## src/rtl/tdm_pkg.sv

```systemverilog
// tdm_pkg: shared state encoding and default sizes for the TDM demux
package tdm_pkg;
  localparam int WIDTH = 16;
  localparam int NCH = 32;
  localparam int SLOT_W = $clog2(NCH);
  localparam int FRAME_CNT_W = 8;
  typedef enum logic {ST_HUNT, ST_RECV} state_t;
endpackage

```

## src/rtl/tdm_demux_32ch_if.sv

```systemverilog
// tdm_demux_32ch_if: TDM word stream, one channel word per valid cycle, sync marks slot 0
interface tdm_demux_32ch_if #(parameter int WIDTH = tdm_pkg::WIDTH);
  logic in_valid;
  logic in_sync;
  logic [WIDTH-1:0] in_data;
  modport master(output in_valid, in_sync, in_data);
  modport slave(input in_valid, in_sync, in_data);
endinterface

```

## src/rtl/tdm_slot_buffer.sv

```systemverilog
// tdm_slot_buffer: NCH x WIDTH shadow frame with slot-indexed write; with TDM_DEMUX_PARITY_EN
// it also keeps the running XOR of the words stored since slot 0
module tdm_slot_buffer
  import tdm_pkg::*;
#(
  parameter int WIDTH = tdm_pkg::WIDTH,
  parameter int NCH = tdm_pkg::NCH,
  parameter int SLOT_W = $clog2(NCH)
) (
  input  logic                 clk,
  input  logic                 rst_n,
  input  logic                 we,
  input  logic [SLOT_W-1:0]    slot,
  input  logic [WIDTH-1:0]     data,
`ifdef TDM_DEMUX_PARITY_EN
  output logic [WIDTH-1:0]     acc,
`endif
  output logic [NCH*WIDTH-1:0] shadow
);
  always_ff @(posedge clk or negedge rst_n)
    if (!rst_n) shadow <= '0;
    else if (we) shadow[slot*WIDTH +: WIDTH] <= data;
`ifdef TDM_DEMUX_PARITY_EN
  // slot 0 restarts the accumulator, so an aborted partial frame leaves no residue
  always_ff @(posedge clk or negedge rst_n)
    if (!rst_n) acc <= '0;
    else if (we) acc <= (slot == '0) ? data : acc ^ data;
`endif
endmodule

```

## src/rtl/tdm_demux_32ch.sv

```systemverilog
// tdm_demux_32ch: rebuilds NCH-channel frames from a TDM word stream and commits them atomically;
// TDM_DEMUX_PARITY_EN adds a trailing XOR parity slot and the parity_err output
module tdm_demux_32ch
  import tdm_pkg::*;
#(
  parameter int WIDTH = tdm_pkg::WIDTH,
  parameter int NCH = tdm_pkg::NCH,
  parameter int SLOT_W = $clog2(NCH)
) (
  input  logic                   clk,
  input  logic                   rst_n,
  tdm_demux_32ch_if.slave        in_if,
  output logic [NCH*WIDTH-1:0]   out_bus,
  output logic                   frame_valid,
  output logic [FRAME_CNT_W-1:0] frame_cnt,
  output logic                   sync_err,
`ifdef TDM_DEMUX_PARITY_EN
  output logic                   parity_err,
`endif
  output logic [SLOT_W-1:0]      slot_cnt
);
  state_t state, state_n;
  logic [SLOT_W-1:0] slot_n;
  logic we, commit, err_n;
  logic [NCH*WIDTH-1:0] shadow, merged;
`ifdef TDM_DEMUX_PARITY_EN
  logic [WIDTH-1:0] acc;
  logic par_ph, par_n, perr_n;
`endif
  tdm_slot_buffer #(.WIDTH(WIDTH), .NCH(NCH), .SLOT_W(SLOT_W)) u_buf (
    .clk(clk),
    .rst_n(rst_n),
    .we(we),
    .slot(in_if.in_sync ? '0 : slot_cnt),
    .data(in_if.in_data),
`ifdef TDM_DEMUX_PARITY_EN
    .acc(acc),
`endif
    .shadow(shadow)
  );
  always_comb begin
    state_n = state;
    slot_n = slot_cnt;
    we = 1'b0;
    commit = 1'b0;
    err_n = 1'b0;
`ifdef TDM_DEMUX_PARITY_EN
    par_n = par_ph;
    perr_n = 1'b0;
`endif
    if (in_if.in_valid) begin
      if (state == ST_HUNT) begin
        we = in_if.in_sync;
        slot_n = in_if.in_sync ? SLOT_W'(1) : slot_cnt;
        state_n = in_if.in_sync ? ST_RECV : ST_HUNT;
      end else if (in_if.in_sync) begin
        we = 1'b1;
        slot_n = SLOT_W'(1);
`ifdef TDM_DEMUX_PARITY_EN
        par_n = 1'b0;
        err_n = par_ph || slot_cnt != '0;
`else
        err_n = slot_cnt != '0;
`endif
`ifdef TDM_DEMUX_PARITY_EN
      end else if (par_ph) begin
        par_n = 1'b0;
        slot_n = '0;
        commit = in_if.in_data == acc;
        perr_n = in_if.in_data != acc;
`endif
      end else if (slot_cnt == '0) begin
        err_n = 1'b1;
        state_n = ST_HUNT;
      end else begin
        we = 1'b1;
        slot_n = slot_cnt + 1'b1;
`ifdef TDM_DEMUX_PARITY_EN
        par_n = slot_cnt == SLOT_W'(NCH - 1);
`else
        commit = slot_cnt == SLOT_W'(NCH - 1);
`endif
      end
    end
  end
  // without parity the last word commits on the edge it arrives, bypassing the shadow
  always_comb begin
    merged = shadow;
`ifndef TDM_DEMUX_PARITY_EN
    merged[(NCH-1)*WIDTH +: WIDTH] = in_if.in_data;
`endif
  end
  always_ff @(posedge clk or negedge rst_n)
    if (!rst_n) begin
      state <= ST_HUNT;
      slot_cnt <= '0;
      out_bus <= '0;
      frame_valid <= 1'b0;
      frame_cnt <= '0;
      sync_err <= 1'b0;
    end else begin
      state <= state_n;
      slot_cnt <= slot_n;
      frame_valid <= commit;
      frame_cnt <= frame_cnt + FRAME_CNT_W'(commit);
      sync_err <= err_n;
      if (commit) out_bus <= merged;
    end
`ifdef TDM_DEMUX_PARITY_EN
  always_ff @(posedge clk or negedge rst_n)
    if (!rst_n) begin
      par_ph <= 1'b0;
      parity_err <= 1'b0;
    end else begin
      par_ph <= par_n;
      parity_err <= perr_n;
    end
`endif
endmodule

```

## src/flat_wrapper.sv

```systemverilog
// flat-port wrapper written by rule: the top's interface ports become plain ports
module tdm_demux_32ch_flat import tdm_pkg::*;
#(
  parameter int WIDTH = tdm_pkg::WIDTH,
  parameter int NCH = tdm_pkg::NCH,
  parameter int SLOT_W = $clog2(NCH)
)
  (clk, rst_n, out_bus, frame_valid, frame_cnt, sync_err, slot_cnt, in_if_in_valid, in_if_in_sync, in_if_in_data);
  tdm_demux_32ch_if #(.WIDTH(WIDTH)) in_if_i ();
  input  logic clk;
  input  logic rst_n;
  output logic [NCH*WIDTH-1:0] out_bus;
  output logic frame_valid;
  output logic [FRAME_CNT_W-1:0] frame_cnt;
  output logic sync_err;
  output logic [SLOT_W-1:0] slot_cnt;
  input wire logic [$bits(in_if_i.in_valid)-1:0] in_if_in_valid;
  input wire logic [$bits(in_if_i.in_sync)-1:0] in_if_in_sync;
  input wire logic [$bits(in_if_i.in_data)-1:0] in_if_in_data;
  assign in_if_i.in_valid = in_if_in_valid;
  assign in_if_i.in_sync = in_if_in_sync;
  assign in_if_i.in_data = in_if_in_data;
  tdm_demux_32ch #(.WIDTH(WIDTH), .NCH(NCH), .SLOT_W(SLOT_W)) u_core (.clk(clk), .rst_n(rst_n), .in_if(in_if_i), .out_bus(out_bus), .frame_valid(frame_valid), .frame_cnt(frame_cnt), .sync_err(sync_err), .slot_cnt(slot_cnt));
endmodule
```

## config.mk

```make
export PLATFORM = ihp-sg13g2
export DESIGN_NAME = tdm_demux_32ch_flat
export DESIGN_NICKNAME = d
export VERILOG_FILES = /design/src/rtl/tdm_pkg.sv /design/src/rtl/tdm_demux_32ch_if.sv /design/src/rtl/tdm_slot_buffer.sv /design/src/rtl/tdm_demux_32ch.sv /design/src/flat_wrapper.sv
export SDC_FILE = /design/constraint.sdc
export NUM_CORES = 2
export LEC_CHECK = 0
export BUFFER_PORTS_ARGS = -buffer_cell sg13g2_buf_4
export CELL_PAD_IN_SITES_DETAIL_PLACEMENT = 1
export CELL_PAD_IN_SITES_GLOBAL_PLACEMENT = 1
export CORE_MARGIN = 25
export CORE_UTILIZATION = 40
export DETAILED_ROUTE_END_ITERATION = 10
export GPL_TIMING_DRIVEN = 0
export PLACE_DENSITY = 0.79
export SLEW_MARGIN = 25
export SYNTH_ARGS = -nofsm -noshare
export SYNTH_HDL_FRONTEND = slang
export SYNTH_SLANG_ARGS = --single-unit
```

## constraint.sdc

```tcl
create_clock -name clk -period 2.7 [get_ports clk]
set_input_delay 0.675 -clock clk [delete_from_list [all_inputs] [get_ports clk]]
set_output_delay 0.675 -clock clk [all_outputs]
set_load 0.05 [all_outputs]
```

==> flow_summary.ini <==
[place]
numPortBuffers = 529
pre_cts_slack_ps = -340
hpwl_um = 160000
routabilityCongestion = 0.563

[synth]
yosys_warnings = 1
synth_flop_cell = dfrbpq_1
syn_area_per_cell_um2 = 28.9
synthDistinctLibCells = 33
syn-num-nets = 2595
synth_top_area_share_pct = 67.4
synth_cells = 2575
ys_seq_area_share_pct = 67.4
synth_area_mm2 = 0.0744
yosys.area.top_type = dfrbpq_1
netlist_top_cells_area = dfrbpq_1, mux2_1, buf_4
ys_ff_latch = 1024

[critical_path]
r2r_cells = 10
cp_cell_sequence = buf_4 -> buf_8 -> buf_1 -> nand4_1 -> buf_4 -> buf_1 -> or3_1 -> buf_4 -> buf_4 -> buf_1 -> buf_4 -> buf_1 -> mux2_1
crit_cells = 13
crit_required_ps = 2980
crit_slowest_cell = buf_1
crit_arrival_ps = 2860
endpoint_kind = flip-flop
path_buf_inv = 10
startpoint_type = input pin
cpLargestDelayFamily = buffers and inverters
cp_max_fo = 8
crit_top_cell = buf_4
crit_type = in -> reg
critPathMaxStageDelay_ps = 370

[cts]
clock_path_buffers = 4
cts_tree = done
cts_made_buffers = 177
cts_setup_buffers = 0
htreeDepth = 5
cts-resized-gates = 0
clk_latency_ps = 410
ctsHoldBuffers = 0
clk_pin_slew_worst_paths_ps = 20
root_buffer = buf_16
cts.sinks = 1024

[sta]
tightest_slew_ps = 859
rsz0062_at_grt = false
min_period_over_period_pct = 95.2
fin_ws_ps = 128
slew_viol_final = 0
finalSetupViolCount = 0
fmax_mhz = 389
hold_viol = 0
fin_setup_tns_ps = 0
drv_fanout = 2
fin_crit_ps = 2570
skew_ps = 9.70
slew-limit-headroom_pct = 65.7

[floorplan]
dieArea_mm2 = 0.232
fp.coreArea_mm2 = 0.184
rows = 113
initial_core_util_pct = 40.5
die_y_um = 481
die_w_um = 481
tapCellCount = 0
pin_count = 547

[grt]
overflow = 0
grt_start_max_net_pins = 17
grtUsageTotal_pct = 11.3
antenna_found_initial = 2
grt_pass1_vias = 27200
grt_first_pass_wirelength_um = 279000

[power]
swShare_pct = 16.5
p_int_mw = 32.1
p_leak_nw = 6290
power_frac_comb_pct = 5.7
p_clk_share_pct = 37.1
powerDensity_mw_per_mm2 = 416
p_switching_mw = 6.34
peakVddDrop_uv = 19000
seqPwrFrac_pct = 57.1

[route]
num_vias = 24900
drc = 0
wirelength_um = 207000
drt_iter0_markers = 1490
dr.pass1.iters = 5
wire_per_inst_um = 57.3
vias_per_cell = 6.90
drtAntennaViolNets = 0

[finish]
layout-drive-gt1-share_pct = 24.7
syn2layout_area_growth_pct = 24.3
nets = 3627

[hold_path]
hold_depth = 1
hold_class = reg -> reg

[outcome]
violations = max-fanout violations
outcome = complete, but fails checks

[job]
max_cap_violations = 0
logic make-up after synthesis:
group / Yosys count / synth area share (%)
compound gates: 45 / 0.558
xor+xnor: 12 / 0.234
buf+inv: 252 / 4.56
flops: 1024 / 67.4
mux: 980 / 23.9
simple gates: 262 / 3.35
worst reg2reg max path, delay by kind of cell, from the launching register on:
kind                   cells  stage delay [ps]
and+or+nand+nor            3             1010
buffers and inverters      6              880
muxes                      1              260
DFF                        1              210
synthesized netlist by cell type (all sizes together) (8+ instances only):
library cell  count
xnor2            12
nand2            45
o21ai            39
nand3            11
mux2            980
nor3             18
inv              10
nand2b           11
nor2             28
and2            102
buf             242
dfrbpq         1024
nor2b             8
nor4             10
state kept, by name (all words and copies together), names as in the netlist:
signal / count
u_core.out_bus: 512
u_core.u_buf.shadow: 496
u_core.frame_cnt: 8
u_core.slot_cnt: 5
u_core.frame_valid: 1
u_core.state: 1
u_core.sync_err: 1
layer usage:
metal / global-route usage (%) / share of wire [%] / wire length, µm
Metal2: 27.7 / 53 / 110000
Metal3: 18.5 / 45 / 93900
Metal4: 0.0756 / 1.5 / 3140
Metal5: 0 / 0.029 / 60
final timing paths:
kind / startpoint / to / slack (ps)
max: in_if_in_valid / u_core.out_bus[504]$_DFFE_PN0P_ / 130
min reg2reg: u_core.frame_cnt[7]$_DFF_PN0_ / u_core.frame_cnt[7]$_DFF_PN0_ / 280
max in group asynchronous: rst_n / u_core.out_bus[101]$_DFFE_PN0P_ / 530
min: u_core.frame_cnt[7]$_DFF_PN0_ / u_core.frame_cnt[7]$_DFF_PN0_ / 280
min in group asynchronous: rst_n / u_core.u_buf.shadow[442]$_DFFE_PN0P_ / 1000
max reg2reg: u_core.slot_cnt[2]$_DFFE_PN0P_ / u_core.u_buf.shadow[47]$_DFFE_PN0P_ / 220
layout by cell type, fill, tap and decap left out, drive strengths merged:
cell	n
buf	1272
dfrbpq	1024
mux2	980
and2	102
nand2	45
o21ai	39
nor2	28
nor3	18
xnor2	12
nand2b	11
nand3	11
inv	10
nor4	10
nor2b	8
nand4	7
or2	7
and4	6
or3	4
nand3b	3
a21oi	3
a22oi	2
or4	2
antennanp	1
a21o	1
power by group through the flow:
stage | clock network [mW] | logic (mW) | registers (mW)
after floorplan | 0 | 1.21 | 22.1
after global placement | 0 | 1.97 | 22.5
after detailed placement | 0 | 2.18 | 22.1
after CTS | 14.3 | 2.20 | 22.0
after global routing | 14.9 | 2.36 | 22.0
final | 14.3 | 2.20 | 22.0
metrics by stage:
step / util [%] / area (µm²) / power (mW) / cells / hold WS, ps
after floorplan: - / 74400 / 23.3 / 2575 / 262
after global placement: 44.6 / 82100 / 24.5 / 3104 / 272
after detailed placement: 45.9 / 84400 / 24.3 / 3428 / 275
after CTS: 50.3 / 92500 / 38.5 / 3605 / 284
after global routing: 50.3 / 92500 / 39.3 / 3605 / 291
final: 50.3 / 92500 / 38.5 / 3606 / 283
cell type report:
class                      count  area (µm²)
multi-input combinational   1299       20900
fill                       10300       91400
sequential                  1024       50200
antenna                        1        5.44
buffer                       242        3340
clock buffer                 177        8030
inverter                      10        56.2
timing repair buffer         853       10000
Note: power is estimated with default switching activity, not from simulation.
